File: src/rtl/ranger_pkg.sv
// Shared types and constants for the three-channel ultrasonic ranger.
package ranger_pkg;

  localparam int DIST_W = 21;
  localparam logic [DIST_W-1:0] DIST_NONE = 21'h1FFFFF;

  localparam logic [1:0] CH_LEFT  = 2'd0;
  localparam logic [1:0] CH_MID   = 2'd1;
  localparam logic [1:0] CH_RIGHT = 2'd2;

  typedef enum logic [2:0] {
    S_GAP,
    S_TRIG,
    S_WAIT_RISE,
    S_MEASURE,
    S_STORE
  } state_t;

  function automatic logic [2:0] ch_onehot(input logic [1:0] ch);
    ch_onehot = 3'b001 << ch;
  endfunction

endpackage

File: src/rtl/echo_edge_sync.sv
// Two-flop synchroniser for one raw echo line, followed by rise/fall detection
// on the synchronised level and its one-cycle-delayed copy.
module echo_edge_sync (
  input  logic clk,
  input  logic rst_n,
  input  logic echo,
  output logic level,
  output logic rise,
  output logic fall
);

  logic r_meta;
  logic r_sync;
  logic r_dly;

  always_ff @(posedge clk) begin
    if (!rst_n) begin
      r_meta <= 1'b0;
      r_sync <= 1'b0;
      r_dly  <= 1'b0;
    end else begin
      r_meta <= echo;
      r_sync <= r_meta;
      r_dly  <= r_sync;
    end
  end

  assign level = r_sync;
  assign rise  = r_sync & ~r_dly;
  assign fall  = ~r_sync & r_dly;

endmodule

File: src/rtl/ultrasonic_ranger.sv
// Round-robin HC-SR04 ranger: trigger one sensor, time its echo, convert to cm,
// then idle before the next channel. Left, mid and right are served in turn.
module ultrasonic_ranger
  import ranger_pkg::*;
#(
  parameter int TRIG_CYCLES    = 500,
  parameter int CYCLES_PER_CM  = 2900,
  parameter int TIMEOUT_CYCLES = 1_500_000,
  parameter int GAP_CYCLES     = 500_000
) (
  input  logic              clk,
  input  logic              rst_n,
  input  logic [2:0]        echo_in,
  output logic [2:0]        trig_out,
  output logic [DIST_W-1:0] left_echo,
  output logic [DIST_W-1:0] mid_echo,
  output logic [DIST_W-1:0] right_echo,
  output logic [2:0]        dist_valid,
  output logic [2:0]        no_echo,
  output state_t            dbg_state,
  output logic [1:0]        dbg_ch,
  output logic [2:0]        dbg_echo_level
);

  state_t            r_state;
  state_t            w_state_next;
  logic [1:0]        r_ch;
  logic [31:0]       r_cnt;
  logic [31:0]       r_sub;
  logic [DIST_W-1:0] r_cm;
  logic [2:0]        r_trig;
  logic [2:0]        r_valid;
  logic [2:0]        r_no_echo;
  logic [DIST_W-1:0] r_left;
  logic [DIST_W-1:0] r_mid;
  logic [DIST_W-1:0] r_right;

  logic [2:0]        w_level;
  logic [2:0]        w_rise;
  logic [2:0]        w_fall;
  logic [2:0]        w_ch_oh;
  logic              w_sel_rise;
  logic              w_sel_fall;
  logic              w_wrap;
  logic [DIST_W-1:0] w_cm_inc;
  logic [DIST_W-1:0] w_result;
  logic              w_timeout;

  for (genvar g = 0; g < 3; g++) begin : g_sync
    echo_edge_sync u_sync (
      .clk   (clk),
      .rst_n (rst_n),
      .echo  (echo_in[g]),
      .level (w_level[g]),
      .rise  (w_rise[g]),
      .fall  (w_fall[g])
    );
  end

  assign w_ch_oh    = ch_onehot(r_ch);
  assign w_sel_rise = |(w_rise & w_ch_oh);
  assign w_sel_fall = |(w_fall & w_ch_oh);

  // The fall cycle itself is still counted, so the result uses the
  // post-increment cm value to give floor(high_cycles / CYCLES_PER_CM).
  assign w_wrap   = (r_sub == 32'(CYCLES_PER_CM - 1));
  assign w_cm_inc = (w_wrap && (r_cm != DIST_NONE)) ? r_cm + DIST_W'(1) : r_cm;

  always_comb begin
    w_state_next = r_state;
    w_result     = DIST_NONE;
    w_timeout    = 1'b0;
    case (r_state)
      S_GAP: begin
        if (r_cnt == 32'(GAP_CYCLES - 1)) w_state_next = S_TRIG;
      end
      S_TRIG: begin
        if (r_cnt == 32'(TRIG_CYCLES - 1)) w_state_next = S_WAIT_RISE;
      end
      S_WAIT_RISE: begin
        if (w_sel_rise) begin
          w_state_next = S_MEASURE;
        end else if (r_cnt == 32'(TIMEOUT_CYCLES - 1)) begin
          w_state_next = S_STORE;
          w_timeout    = 1'b1;
        end
      end
      S_MEASURE: begin
        if (w_sel_fall) begin
          w_state_next = S_STORE;
          w_result     = w_cm_inc;
        end else if (r_cnt == 32'(TIMEOUT_CYCLES - 1)) begin
          w_state_next = S_STORE;
          w_timeout    = 1'b1;
        end
      end
      S_STORE:  w_state_next = S_GAP;
      default:  w_state_next = S_GAP;
    endcase
  end

  always_ff @(posedge clk) begin
    if (!rst_n) begin
      r_state   <= S_GAP;
      r_ch      <= CH_LEFT;
      r_cnt     <= '0;
      r_sub     <= '0;
      r_cm      <= '0;
      r_trig    <= '0;
      r_valid   <= '0;
      r_no_echo <= '0;
      r_left    <= '0;
      r_mid     <= '0;
      r_right   <= '0;
    end else begin
      r_state <= w_state_next;
      r_cnt   <= (w_state_next != r_state) ? '0 : r_cnt + 32'd1;
      if (r_state == S_MEASURE) begin
        r_sub <= w_wrap ? '0 : r_sub + 32'd1;
        r_cm  <= w_cm_inc;
      end else begin
        r_sub <= '0;
        r_cm  <= '0;
      end
      r_trig  <= (w_state_next == S_TRIG) ? w_ch_oh : 3'b000;
      r_valid <= 3'b000;
      // Results land on entry to STORE so dist_valid coincides with the new value.
      if (w_state_next == S_STORE) begin
        r_valid   <= w_ch_oh;
        r_no_echo <= (r_no_echo & ~w_ch_oh) | (w_timeout ? w_ch_oh : 3'b000);
        case (r_ch)
          CH_LEFT:  r_left  <= w_result;
          CH_MID:   r_mid   <= w_result;
          CH_RIGHT: r_right <= w_result;
          default:  ;
        endcase
      end
      if (r_state == S_STORE) r_ch <= (r_ch == CH_RIGHT) ? CH_LEFT : r_ch + 2'd1;
    end
  end

  assign trig_out       = r_trig;
  assign dist_valid     = r_valid;
  assign no_echo        = r_no_echo;
  assign left_echo      = r_left;
  assign mid_echo       = r_mid;
  assign right_echo     = r_right;
  assign dbg_state      = r_state;
  assign dbg_ch         = r_ch;
  assign dbg_echo_level = w_level;

endmodule

File: config.mk
export PLATFORM = ihp-sg13g2
export DESIGN_NAME = ultrasonic_ranger
export DESIGN_NICKNAME = d
export VERILOG_FILES = /design/src/rtl/ranger_pkg.sv /design/src/rtl/echo_edge_sync.sv /design/src/rtl/ultrasonic_ranger.sv
export SDC_FILE = /design/constraint.sdc
export NUM_CORES = 1
export LEC_CHECK = 0
export ABC_AREA = 1
export BUFFER_PORTS_ARGS = -buffer_cell sg13g2_buf_2
export CAP_MARGIN = 0
export CORE_MARGIN = 20
export CORE_UTILIZATION = 40
export DETAILED_ROUTE_END_ITERATION = 12
export GPL_ROUTABILITY_DRIVEN = 0
export PLACE_DENSITY_LB_ADDON = 0.15
export SLEW_MARGIN = 20
export SYNTH_ARGS = -nofsm -noshare
export SYNTH_HDL_FRONTEND = slang
export SYNTH_HIERARCHICAL = 1
export SYNTH_SLANG_ARGS = --single-unit
File: constraint.sdc
create_clock -name clk -period 3.05 [get_ports clk]
set_input_delay 0.305 -clock clk [delete_from_list [all_inputs] [get_ports clk]]
set_output_delay 0.305 -clock clk [all_outputs]
set_load 0.005 [all_outputs]
[Word-level counts from Yosys, hierarchy flattened]
Index checks and enable logic that the tools add are counted.
Widths: inputs -> output; s select.
Storage, ports and cells
  output and inout port bits: 80
  bits in registers: 171
  word-level logic and storage cells: 86
  input bits: 5
Cells by class
  bitwise gates (word level): 19
  mux-type cells: 15
  reductions and logical operators: 13
  eq/ne operators: 14
  add/sub/neg operators: 4
  shifts and indexed selects: 1
Operators with widths (count)
  $add 32x1->32 const B: 2
  $mux 21: 3
  $eq 32x12->1 const B: 1
  $eq 32x19->1 const B: 1
  $eq 32x21->1 const B: 1
  $eq 32x9->1 const B: 1
  $add 21x1->21 const B: 1
  $ne 21x21->1 const B: 1
  $mux 3: 6
  $pmux 3 s4: 1
  $reduce_and 2->1: 6
  $and 3x3->3: 3
  $reduce_or 3->1: 3
  $not 1->1: 8
  $and 1x1->1: 6
  $eq 3x1->1 const B: 2
  $eq 3x2->1 const B: 2
  $eq 3x3->1 const B: 2
  $logic_not 3->1: 1
  $mux 1: 3
  $ne 3x3->1: 1
  $not 3->3: 1
  $or 3x3->3: 1
  $shl 1x2->3 const A: 1
  other kinds (8): 8

[Logic depth before layout (Yosys ltp)]
Gate-level depths: netlist (run 1).
  depth in word-level cells: 8
  depth in mapped cells: 20

[By module]
Netlist (run 1), hierarchy kept.
Modules (own cells, without submodules)
  ultrasonic_ranger: times used 1, area each 13612.5 um^2, cells an instance 844, seq. area each 7936.2 um^2
  echo_edge_sync: times used 3, area each 243.1 um^2, cells an instance 14, seq. area each 147.0 um^2

[Worst setup path after synthesis (run 1)]
No wires, ideal clock.
  path kind: reg2reg
  from: register r_sub[0]
  to: register r_sub[29]
  cell stages (with the launch flop): 16
  buffers on the path: 0
  path slack: 0.823 ns
  required time: 2.932 ns
  arrival time: 2.109 ns
  clock period less this slack: 2.227 ns
  path through: dfrbpq_1 -> nand2_2 -> nor3_2 -> nand4_1 -> nor3_2 -> nand4_1 -> nor3_2 -> nand4_1 -> nor3_2 -> nand3_1 -> nor3_2 -> nand3_1 -> nor3_2 -> and2_1 -> nor2_1 -> nor2_2
Between the ends
  cells in the longest elaborated chain, start to end: 2
  elaborated cells between the ends (all ways): 3
  those cells by class: add/sub (1); eq/ne (1); reduce/logical (1)
RTL lines
  start: declaration: line ultrasonic_ranger.sv:29  | logic [31:0] r_sub;
  start signal: assignment: line ultrasonic_ranger.sv:119  | r_sub <= w_wrap ? '0 : r_sub + 32'd1;
  parallel branches: the longest is 2 deep, another holds $add 32x1->32
Parallel ways; which one is timed is not known.
A chain may end at the register's enable or synchronous reset.

[Worst setup path in the final report (run 1)]
  from: register r_cnt[0]
  to: register r_cnt[31]
Between the ends
  cells in the longest elaborated chain, start to end: 6
  elaborated cells between the ends (all ways): 12
  those cells by class: add/sub (1); eq/ne (4); mux (6); reduce/logical (1)
RTL lines
  start: declaration: line ultrasonic_ranger.sv:28  | logic [31:0] r_cnt;
  start signal: assignment: line ultrasonic_ranger.sv:117  | r_cnt <= (w_state_next != r_state) ? '0 : r_cnt + 32'd1;
  $eq 32x21->1: line ultrasonic_ranger.sv:83, ultrasonic_ranger.sv:92
  $mux 3: line ultrasonic_ranger.sv:83, ultrasonic_ranger.sv:92
  $mux 3 (on tied branches): line ultrasonic_ranger.sv:89, ultrasonic_ranger.sv:81
  $pmux 3 s4: line ultrasonic_ranger.sv:73  | case (r_state)
  $ne 3x3->1: line ultrasonic_ranger.sv:117
  $reduce_or 2->1 (no source line)
Parallel ways exist; a longest one is shown, timed or not.

==> qor_table.md, run 1 <==
| Result | Value | Unit |
|---|---|---|
| Internal power consumption | 0.00462 | W |
| Average routed wire per standard cell | 21.1 | microns |
| Mean cell area of the mapped netlist | 16.2 | sq um |
| Wire length reported by the detailed router | 25500 | microns |
| Number of buffers on the longest clock path | 3 | - |
| Kind of end point of the critical path | flop | - |
| Distinct cell type count of the synthesized netlist | 27 | - |
| # port buffers | 84 | - |
| Max-slew headroom at the worst pin | 84.3 | % |
| Cell leakage power | 1150 | nW |
| Flip-flop and latch count after synthesis | 171 | - |
| Fraction of the cycle the final worst path needs | 85.1 | % |
| Max Used Layer | Metal4 | - |
| Maximum number of pins on one net before global-route repair | 17 | - |
| Vias in the first global route | 6558 | - |
| Cell types occupying the most area after synthesis | sg13g2_dfrbpq_1 58%, sg13g2_nor2_1 6.5%, sg13g2_inv_1 4.6%, sg13g2_nor3_1 4.4%, sg13g2_nand2_1 3.5% | - |
| Number of standard-cell rows in the floorplan | 49 | - |
| Slew at the pin closest to its max-slew limit | 0.393 | ns |
| DRC violation total after the first TritonRoute iteration | 182 | - |
| Clock transition at path regs | 0.03 | ns |
| Total Die Area | 52600 | sq um |
| Horiz. Die Dim | 229 | microns |
| HP Class | in -> reg | - |
| Proportion of power drawn by combinational gates | 1.0 | % |
| MaxCap Viol Count | 0 | - |
| Initial Util | 40.9 | % |
| Required time worst endpoint | 3.30 | ns |
| Final hold violation count | 0 | - |
| Violations in the final reports | fanout limit | - |
| Clock tree skew after final layout | 0.00870 | ns |
| Number of post-CTS setup repair buffers | 0 | - |
| Outcome | finished, violations left | - |
| Maximum cell stage delay along the critical path | 0.20 | ns |
| Power density relative to cell area | 300 | nW/um^2 |
| Sequential share of power | 56.6 | % |
| Mapped Area | 14300 | sq um |
| Number of filler cells placed in the layout | 2013 | - |
| Yosys synthesis warning count | 6 | - |
| Antenna viol nets, final | 0 | - |
| Routed vias | 6266 | - |
| Diodes inserted | 0 | - |
| Initial antenna violation count | 0 | - |
| Switching pwr | 0.000767 | W |
| Aggregate negative setup slack | 0 | ns |
| Util after Layout | 51.3 | % |
| Clk root buf | sg13g2_buf_8 | - |
| Kind of critical path | reg -> reg | - |
| Sum of overflow across all layers after global routing | 0 | - |
| Total global routing track utilization | 6.62 | % |
| CTS buffer count | 49 | - |
| Data arrival time of the worst path | 2.85 | ns |
| RSZ-0062 raised after global routing | no | - |
| Share of final-layout standard cells stronger than drive strength 1 | 14.7 | % |
| CTS Hold Buffers Added | 0 | - |
| Fraction of the yosys area taken by sequential cells | 58.4 | % |
| Clock network fraction of design power | 42.4 | % |
| Critical Path Start Type | flop | - |
| Area added between synthesis and finish | 25.4 | % |
| Clock latency on the worst-skew pair | 0.37 | ns |
| Metal3 layer wire length in the routed design | 11200 | microns |
| Overall die height | 229 | microns |
| Upper clock frequency limit | 385 | MHz |
| Max IR drop VDD | 8140 | uV |
| WL Metal4 | 434 | microns |
| Global-route wire length before repair | 41000 | microns |
| Number of levels in the clock H-tree | 5 | - |
| Synth Instances | 886 | - |
| First-pass detailed-route iteration total | 4 | - |
| Area of the core | 35000 | sq um |
| I/O pins | 85 | - |
| Total of cells resized after clock tree synthesis | 0 | - |
| Most common cell in the synthesized netlist | sg13g2_dfrbpq_1 | - |
| TritonCTS clock tree | built | - |
| Vias per cell | 5.17 | - |
| Prevailing post-synth register cell | sg13g2_dfrbpq_1 | - |
| Residual DRC count | 0 | - |
| Largest area contributor in the netlist | sg13g2_dfrbpq_1 | - |
| Worst-path maximum fanout | 7 | - |
| Max-fanout violation count | 1 | - |
| Final Max Tran Viols | 0 | - |
| Master of the slowest instance on the critical path | sg13g2_nor3_2 | - |
| Worst path most repeated cell | sg13g2_nand2_1 | - |
| Routed length on Metal2 | 13900 | microns |
| Final HPWL DP | 20200 | microns |
| Switching power as a share of total power | 14.2 | % |
| Most used standard cells in the synthesized netlist | 171 x sg13g2_dfrbpq_1, 129 x sg13g2_nor2_1, 122 x sg13g2_inv_1 | - |
| # setup viols final | 0 | - |
| Shortest period the worst path allows | 2.59 | ns |
| Sink count of the clock tree | 171 | - |
| TAP cells | 0 | - |
| Number of nets in the layout | 1207 | - |
| Cell chain of the critical path | nand2_1, nor2b_1, nand2_1, nor2b_2, nand2_2, nor4_2, nand2_1, nor2b_2, nand2_1, nor2b_2, nand2_2, nor4_2, nand2_1, nor3_2, nand3_1, nor3_2, nand3_1, o21ai_1, nor2b_1 | - |
| Synth top area share | 58.4 | % |
-- worst paths after layout --
kind / startpoint / to / slack (ns) / cells after the start
min reg2reg: g_sync[0].u_sync/r_meta / g_sync[0].u_sync/level / 0.26 / 2
min: echo_in[2] / g_sync[2].u_sync/r_meta / 0.08 / 3
max: r_cnt[0] / r_cnt[31] / 0.46 / 19
max reg2reg: r_cnt[0] / r_cnt[31] / 0.46 / 19
-- registers in the layout, indices dropped and copies added (netlist names), 3 cells and up --
register and count:
g_sync.u_sync/r_meta 3, g_sync.u_sync/r_dly 3, dbg_state 3, right_echo 21, g_sync.u_sync/level 3, mid_echo 21, no_echo 3, r_sub 32
r_cm 21, left_echo 21, r_cnt 32, dist_valid 3, trig_out 3
-- critical path, delay by kind of cell (launching register included) --
family             cells  cell delay, ns
and+or+nand+nor       18            2.16
DFF                    1            0.19
AOI/OAI and AO/OA      1            0.12
-- metrics by stage --
stage | instances | total power [W] | setup slack, ns | hold slack, ns | cell area [sq um]
after floorplan | 1053 | 0.00311 | 0.823 | 0.241 | 15600
after global placement | 1151 | 0.00313 | 0.560 | 0.246 | 16400
after detailed placement | 1151 | 0.00313 | 0.453 | 0.251 | 16400
after CTS | 1211 | 0.00542 | 0.433 | 0.0498 | 18000
after global routing | 1211 | 0.00553 | 0.0601 | 0.0461 | 18000
final | 1211 | 0.00539 | 0.456 | 0.0776 | 18000
-- cell families after synthesis --
kind of cell	count (synthesis)	synth area share (%)
other cells	4	0.202
compound gates	135	8.94
simple gates	400	24.3
flops	171	58.4
xor+xnor	15	1.52
buf+inv	161	6.60
-- per-layer routing --
metal | track usage [%] | vias to the layer above
Metal5 | 0 | -
Metal4 | 0.0587 | 0
Metal3 | 10.9 | 77
Metal2 | 16.0 | 2673
Metal1 | - | 3516
-- placed cells by master, fill, tap and decap left out, types with 8 or more instances in the layout --
cell and count:
sg13g2_dfrbpq_1 171, sg13g2_tiehi 171, sg13g2_inv_1 133, sg13g2_nor2_1 129
sg13g2_buf_2 84, sg13g2_nor3_1 69, sg13g2_nand2_1 69, sg13g2_o21ai_1 54
sg13g2_a21oi_1 53, sg13g2_buf_1 41, sg13g2_buf_8 33, sg13g2_a22oi_1 25
sg13g2_and2_1 24, sg13g2_nand4_1 22, sg13g2_nand3_1 17, sg13g2_buf_16 16
sg13g2_nor4_1 15, sg13g2_xnor2_1 14, sg13g2_nand2_2 13, sg13g2_inv_2 12
sg13g2_nor2b_1 11, sg13g2_nor3_2 8
-- cell type report --
type / instances / area (sq um) / area share [%]
tie: 171 / 1240 / 6.90
clock buffer: 49 / 1500 / 8.36
timing repair buffer: 125 / 1060 / 5.89
clock inverter: 11 / 59.9 / 0.333
multi-input combinational: 550 / 4990 / 27.7
sequential: 171 / 8380 / 46.6
inverter: 134 / 751 / 4.18
-- power by group through the flow --
stage                     clock (W)  combinational, W  sequential [W]
after floorplan                   0         0.0000395         0.00307
after global placement            0         0.0000526         0.00307
after detailed placement          0         0.0000530         0.00307
after CTS                   0.00232         0.0000530         0.00305
after global routing        0.00242         0.0000651         0.00305
final                       0.00228         0.0000556         0.00305
(Power assumes the default switching activity.)
==> inputs of run 2 (changes only) <==
Settings changed: PLACE_DENSITY set to 0.61, PLACE_DENSITY_LB_ADDON 0.15 to unset.
==> run 2 against run 1 <==
Compared with the run above:
- the flow still finishes with violations (fanout limit)
- clock skew increased by 0.018 ns
- hold slack got worse by 0.0085 ns
- flip-flop and latch count is the same
- non-clock buffer count increased by 3
- fmax hardly changed
- sequential share of layout area decreased by 0.11 points
- critical endpoint is now r_sub[29]
- global-route usage rose by 0.17 points
- die area stayed put
- largest cell class unchanged
- first-iteration DRC count increased by 0.55%
- register-to-register slack about the same
==> qor_table.md, run 2 (synthesis gave the netlist of run 1 again) <==
| Result | Value | Unit |
|---|---|---|
| WL Metal4 | 319 | microns |
| DRC violation total after the first TritonRoute iteration | 183 | - |
| Worst-path maximum fanout | 6 | - |
| Aggregate negative setup slack | 0 | ns |
| Minimum hold slack | 0.0691 | ns |
| Area added between synthesis and finish | 25.7 | % |
| Cell Area, Placed | 16400 | sq um |
| RSZ-0062 raised after global routing | no | - |
| # setup viols final | 0 | - |
| Cell area after layout | 18000 | sq um |
| Cell family contributing the most delay on the critical path | simple AND/OR/NAND/NOR gates | - |
| TAP cells | 0 | - |
| Max-fanout violation count | 1 | - |
| Residual DRC count | 0 | - |
| Vias per cell | 5.22 | - |
| Global-route wire length before repair | 42000 | microns |
| Commonest cells after routing, fill and taps aside | 171 x sg13g2_dfrbpq_1, 171 x sg13g2_tiehi, 133 x sg13g2_inv_1 | - |
| Vias in the first global route | 6655 | - |
| Number of filler cells placed in the layout | 2023 | - |
| Upper clock frequency limit | 385 | MHz |
| Cell leakage power | 1150 | nW |
| Sum of overflow across all layers after global routing | 0 | - |
| Largest registers | r_cnt: 32 flops, r_sub: 32 flops | - |
| # port buffers | 84 | - |
| Outcome | finished, violations left | - |
| Area of the core | 35000 | sq um |
| Share of final-layout standard cells stronger than drive strength 1 | 14.8 | % |
| Routed vias | 6335 | - |
| Overall die height | 229 | microns |
| Maximum cell stage delay along the critical path | 0.21 | ns |
| Clock transition at path regs | 0.03 | ns |
| Metal3 layer wire length in the routed design | 11700 | microns |
| Fraction of the cycle the final worst path needs | 85.1 | % |
| Worst R2R Path Depth | 15 | - |
| Final hold violation count | 0 | - |
| Routed length on Metal2 | 13900 | microns |
| Util after Layout | 51.5 | % |
| Setup slack on the worst flop-to-flop path | 0.46 | ns |
| Wire length reported by the detailed router | 25900 | microns |
| PnR Total Power | 0.00541 | W |
| Horiz. Die Dim | 229 | microns |
| Initial antenna violation count | 0 | - |
| Cell depth of the worst setup path | 15 | - |
| Total global routing track utilization | 6.79 | % |
| HP Class | in -> reg | - |
| Area taken by flip-flops and latches | 8380 | sq um |
| WHS Path Cells | 3 | - |
| CTS buffer count | 49 | - |
| Master of the slowest instance on the critical path | sg13g2_nand4_1 | - |
| Sum of buffers and inverters on the critical path | 0 | - |
| Power density relative to cell area | 300 | nW/um^2 |
| Number of nets in the layout | 1210 | - |
| Average routed wire per standard cell | 21.3 | microns |
| Clock latency on the worst-skew pair | 0.38 | ns |
| Sink count of the clock tree | 171 | - |
| Max IR drop VDD | 7150 | uV |
| Clk root buf | sg13g2_buf_8 | - |
| Data arrival time of the worst path | 2.84 | ns |
| Required time worst endpoint | 3.29 | ns |
| Kind of critical path | reg -> reg | - |
| Critical Path Start Type | flop | - |
| Shortest period the worst path allows | 2.59 | ns |
| Total Die Area | 52600 | sq um |
| Max-slew headroom at the worst pin | 84.1 | % |
| Initial Util | 40.9 | % |
| Kind of end point of the critical path | flop | - |
| Max Used Layer | Metal4 | - |
| Worst path most repeated cell | sg13g2_nor3_2 | - |
| Maximum number of pins on one net before global-route repair | 17 | - |
| Cell chain of the critical path | nand2_2, nor3_2, nand4_1, nor3_2, nand4_1, nor3_2, nand4_1, nor3_2, nand3_1, nor3_2, nand3_1, nor3_2, and2_1, nor2_1, nor2_2 | - |
| Clock tree skew after final layout | 0.0265 | ns |
| I/O pins | 85 | - |
| Diodes inserted | 0 | - |
| MaxCap Viol Count | 0 | - |
| First-pass detailed-route iteration total | 4 | - |
| Number of standard-cell rows in the floorplan | 49 | - |
| Area taken by multi-input logic gates | 4990 | sq um |
| TritonCTS clock tree | built | - |
| Violations in the final reports | fanout limit | - |
| Number of buffers on the longest clock path | 3 | - |
| Final Max Tran Viols | 0 | - |
| Antenna viol nets, final | 0 | - |
| Number of levels in the clock H-tree | 5 | - |
| Final HPWL DP | 20400 | microns |
| Slew at the pin closest to its max-slew limit | 0.399 | ns |
run 2: cell types whose count changed in the layout (fill, tap and decap cells not counted):
cell / change
sg13g2_dlygate4sd3_1: +2
sg13g2_buf_2: +2
sg13g2_buf_1: -1
run 2: timing repair:
action,4_1_cts,5_1_grt
setup endpoints to repair,0,0
setup buffers,0,0
hold buffers,0,2
hold endpoints to repair,0,2
gates resized for setup,0,0
run 2: through the flow:
| stage | setup slack, ns | std cells |
|---|---|---|
| final | 0.455 | 1214 |
| after global routing | 0.118 | 1214 |
| after CTS | 0.430 | 1212 |
| after detailed placement | 0.453 | 1152 |
| after global placement | 0.570 | 1152 |
| after floorplan | 0.823 | 1053 |
run 2: metal layers:
layer / global-route usage, % / vias to the layer above
Metal5: 0 / -
Metal2: 16.2 / 2753
Metal3: 11.4 / 62
Metal1: - / 3520
Metal4: 0 / 0
run 2: worst reg2reg max path, stage by stage (launching register included):
cell	delay (ns)
sg13g2_dfrbpq_1	0.20
sg13g2_nand2_2	0.10
sg13g2_nor3_2	0.15
sg13g2_nand4_1	0.20
sg13g2_nor3_2	0.16
sg13g2_nand4_1	0.21
sg13g2_nor3_2	0.17
sg13g2_nand4_1	0.21
sg13g2_nor3_2	0.16
sg13g2_nand3_1	0.16
sg13g2_nor3_2	0.15
sg13g2_nand3_1	0.16
sg13g2_nor3_2	0.20
sg13g2_and2_1	0.14
sg13g2_nor2_1	0.04
sg13g2_nor2_2	0.04
run 2: cell type report:
type	count	area share, %
timing repair buffer	128	6.12
sequential	171	46.5
clock buffer	49	8.34
multi-input combinational	550	27.7
tie	171	6.88
inverter	134	4.17
clock inverter	11	0.332
run 2: final timing paths:
kind	start	end
max	r_sub[0]	r_sub[29]
min	echo_in[1]	g_sync[1].u_sync/r_meta
max reg2reg	r_sub[0]	r_sub[29]
min reg2reg	g_sync[2].u_sync/r_meta	g_sync[2].u_sync/level
run 2: power by group:
group / switching (W) / total [W] / internal (W)
sequential: 0.00000319 / 0.00305 / 0.00304
combinational: 0.0000460 / 0.0000578 / 0.0000116
clock: 0.000734 / 0.00230 / 0.00157
total: 0.000783 / 0.00541 / 0.00462
==> inputs of run 3 (changes only) <==
Settings changed: MAX_ROUTING_LAYER set to Metal4, SYNTH_HIERARCHICAL 1 to unset.
==> run 3 against run 2 <==
Compared with the run above:
- the flow still finishes with violations (fanout limit)
- synthesized cell count rose by 1.0%
- global-route usage rose by 2.5 points
- critical path depth fell by 1
- sequential power barely moved
- first-iteration DRC count rose by 27%
==> qor_table.md, run 3 <==
| Result | Value | Unit |
|---|---|---|
| Outcome | finished, violations left | - |
| Violations in the final reports | fanout limit | - |
| Clock latency on the worst-skew pair | 0.38 | ns |
| Fraction of the cycle the final worst path needs | 82.2 | % |
| Horiz. Die Dim | 230 | microns |
| Slew at the pin closest to its max-slew limit | 0.469 | ns |
| # port buffers | 84 | - |
| Cell types occupying the most area after synthesis | sg13g2_dfrbpq_1 58%, sg13g2_nor2_1 6.1%, sg13g2_nor3_1 5.3%, sg13g2_a21oi_1 5.1%, sg13g2_o21ai_1 4.7% | - |
| CTS buffer count | 49 | - |
| Metal3 layer wire length in the routed design | 11600 | microns |
| Multiplexer share of the synthesized area | 0 | % |
| Routed vias | 6536 | - |
| Fraction of the yosys area taken by sequential cells | 57.8 | % |
| Number of nets in the layout | 1212 | - |
| Max-slew headroom at the worst pin | 81.3 | % |
| Total of cells resized after clock tree synthesis | 0 | - |
| Routed length on Metal2 | 14500 | microns |
| PnR Total Power | 0.00540 | W |
| I/O pins | 85 | - |
| Sum of overflow across all layers after global routing | 0 | - |
| Master of the slowest instance on the critical path | sg13g2_nor4_1 | - |
| Clk root buf | sg13g2_buf_8 | - |
| Maximum number of pins on one net before global-route repair | 17 | - |
| Aggregate negative setup slack | 0 | ns |
| DRC violation total after the first TritonRoute iteration | 233 | - |
| Initial antenna violation count | 0 | - |
| Final Max Tran Viols | 0 | - |
| Share of final-layout standard cells stronger than drive strength 1 | 13.8 | % |
| Upper clock frequency limit | 399 | MHz |
| Residual DRC count | 0 | - |
| Number of standard-cell rows in the floorplan | 49 | - |
| Largest area contributor in the netlist | sg13g2_dfrbpq_1 | - |
| Most used standard cells in the synthesized netlist | 171 x sg13g2_dfrbpq_1, 122 x sg13g2_nor2_1, 115 x sg13g2_inv_1 | - |
| Sink count of the clock tree | 171 | - |
| Cell chain of the critical path | nor4_1, nand4_1, nor4_1, nand3_1, nor2_1, nand2_1, nor2_1, nand2_1, nor2_1, nand2_1, nor2_1, xnor2_1, nor2_1, a21oi_1 | - |
| Kind of critical path | reg -> reg | - |
| Share of the synthesized netlist area taken by xor and xnor gates | 1.80 | % |
| CTS Hold Buffers Added | 0 | - |
| Worst-path maximum fanout | 6 | - |
| Mapped Area | 14500 | sq um |
| Vias per cell | 5.38 | - |
| Maximum cell stage delay along the critical path | 0.41 | ns |
| Clock transition at path regs | 0.03 | ns |
| Power density relative to cell area | 298 | nW/um^2 |
| Data arrival time of the worst path | 2.75 | ns |
| Total global routing track utilization | 9.34 | % |
| Simple-gate area share of the yosys netlist | 23.9 | % |
| Final hold violation count | 0 | - |
| HP Class | in -> reg | - |
| Cell Area, Placed | 16500 | sq um |
| Max IR drop VDD | 5690 | uV |
| Yosys synthesis warning count | 1 | - |
| Overall die height | 230 | microns |
| First-pass detailed-route iteration total | 4 | - |
| Area added between synthesis and finish | 25.0 | % |
| Sum of buffers and inverters on the critical path | 0 | - |
| Final HPWL DP | 20700 | microns |
| Synth Instances | 895 | - |
| Critical Path Start Type | flop | - |
| Dominant combinational cell family by area after synthesis | simple AND/OR/NAND/NOR gates | - |
| TAP cells | 0 | - |
| RSZ-0062 raised after global routing | no | - |
| Average routed wire per standard cell | 21.8 | microns |
| Flip-flop and latch count after synthesis | 171 | - |
| Largest registers | r_cnt: 32 flops, r_sub: 32 flops | - |
| Prevailing post-synth register cell | sg13g2_dfrbpq_1 | - |
| Area of the core | 35200 | sq um |
| Max Used Layer | Metal4 | - |
| Commonest cells after routing, fill and taps aside | 171 x sg13g2_dfrbpq_1, 171 x sg13g2_tiehi, 126 x sg13g2_inv_1 | - |
| Worst path most repeated cell | sg13g2_nor2_1 | - |
| Number of buffers on the longest clock path | 3 | - |
| TritonCTS clock tree | built | - |
| Mean cell area of the mapped netlist | 16.2 | sq um |
| Wire length reported by the detailed router | 26500 | microns |
| Cell family contributing the most delay on the critical path | simple AND/OR/NAND/NOR gates | - |
| Total Die Area | 53000 | sq um |
| Max-fanout violation count | 1 | - |
| Initial Util | 41.1 | % |
| Number of levels in the clock H-tree | 5 | - |
| Shortest period the worst path allows | 2.51 | ns |
| Cell leakage power | 1150 | nW |
| Antenna viol nets, final | 0 | - |
| Fraction of the mapped netlist area in compound gates | 10.2 | % |
| Synth top area share | 57.8 | % |
| Cell area after layout | 18100 | sq um |
| MaxCap Viol Count | 0 | - |
| Diodes inserted | 0 | - |
| WL Metal4 | 462 | microns |
| Required time worst endpoint | 3.29 | ns |
| Kind of end point of the critical path | flop | - |
| Number of post-CTS setup repair buffers | 0 | - |
| Most common cell in the synthesized netlist | sg13g2_dfrbpq_1 | - |
| Clock tree skew after final layout | 0.0166 | ns |
| Global-route wire length before repair | 42100 | microns |
| Vias in the first global route | 6796 | - |
| # setup viols final | 0 | - |
| Distinct cell type count of the synthesized netlist | 27 | - |
[run 3: kinds of logic (layout without fill, tap and decap cells)]
logic type	after synthesis	count (layout)
and+or+nand+nor	391	391
DFF	171	171
AOI/OAI and AO/OA	161	161
buffers and inverters	153	304
xor gates and xnor gates	18	18
other	1	171
[run 3: final cells by class]
type                       count  area [sq um]
fill                        2036         17100
sequential                   171          8380
inverter                     115           626
multi-input combinational    570          5200
tie                          171          1240
timing repair buffer         129          1100
clock inverter                11          59.9
clock buffer                  49          1500
[run 3: metrics by stage]
stage | std cells | util, % | setup slack, ns | hold slack [ns]
finish | 1216 | 51.4 | 0.543 | 0.0805
global route | 1216 | 51.4 | 0.259 | 0.0428
CTS | 1216 | 51.4 | 0.542 | 0.0502
detailed placement | 1156 | 47.0 | 0.570 | 0.247
global placement | 1156 | 47.0 | 0.621 | 0.243
floorplan | 1065 | - | 0.900 | 0.241
[run 3: worst min-delay path, delay by kind of cell]
| kind | cells | cell delay, ns |
|---|---|---|
| buf+inv | 2 | 0.08 |
| simple gates | 1 | 0.03 |
[run 3: routing by layer]
| layer | vias to the layer above | track usage (%) |
|---|---|---|
| Metal1 | 3577 | - |
| Metal2 | 2887 | 16.5 |
| Metal3 | 72 | 10.9 |
| Metal4 | 0 | 0.150 |
| Metal5 | - | - |
[run 3: worst paths after layout]
kind	from	to	slack [ns]	cells past startpoint
hold / removal	echo_in[0]	g_sync[0].u_sync.r_meta	0.08	3
hold reg to reg	g_sync[2].u_sync.r_meta	g_sync[2].u_sync.level	0.25	2
setup reg to reg	r_sub[28]	mid_echo[16]	0.54	14
setup / recovery	r_sub[28]	mid_echo[16]	0.54	14
[run 3: power breakdown]
group          internal, W  switching [W]
registers          0.00304     0.00000266
logic           0.00000928      0.0000437
clock network      0.00157       0.000731
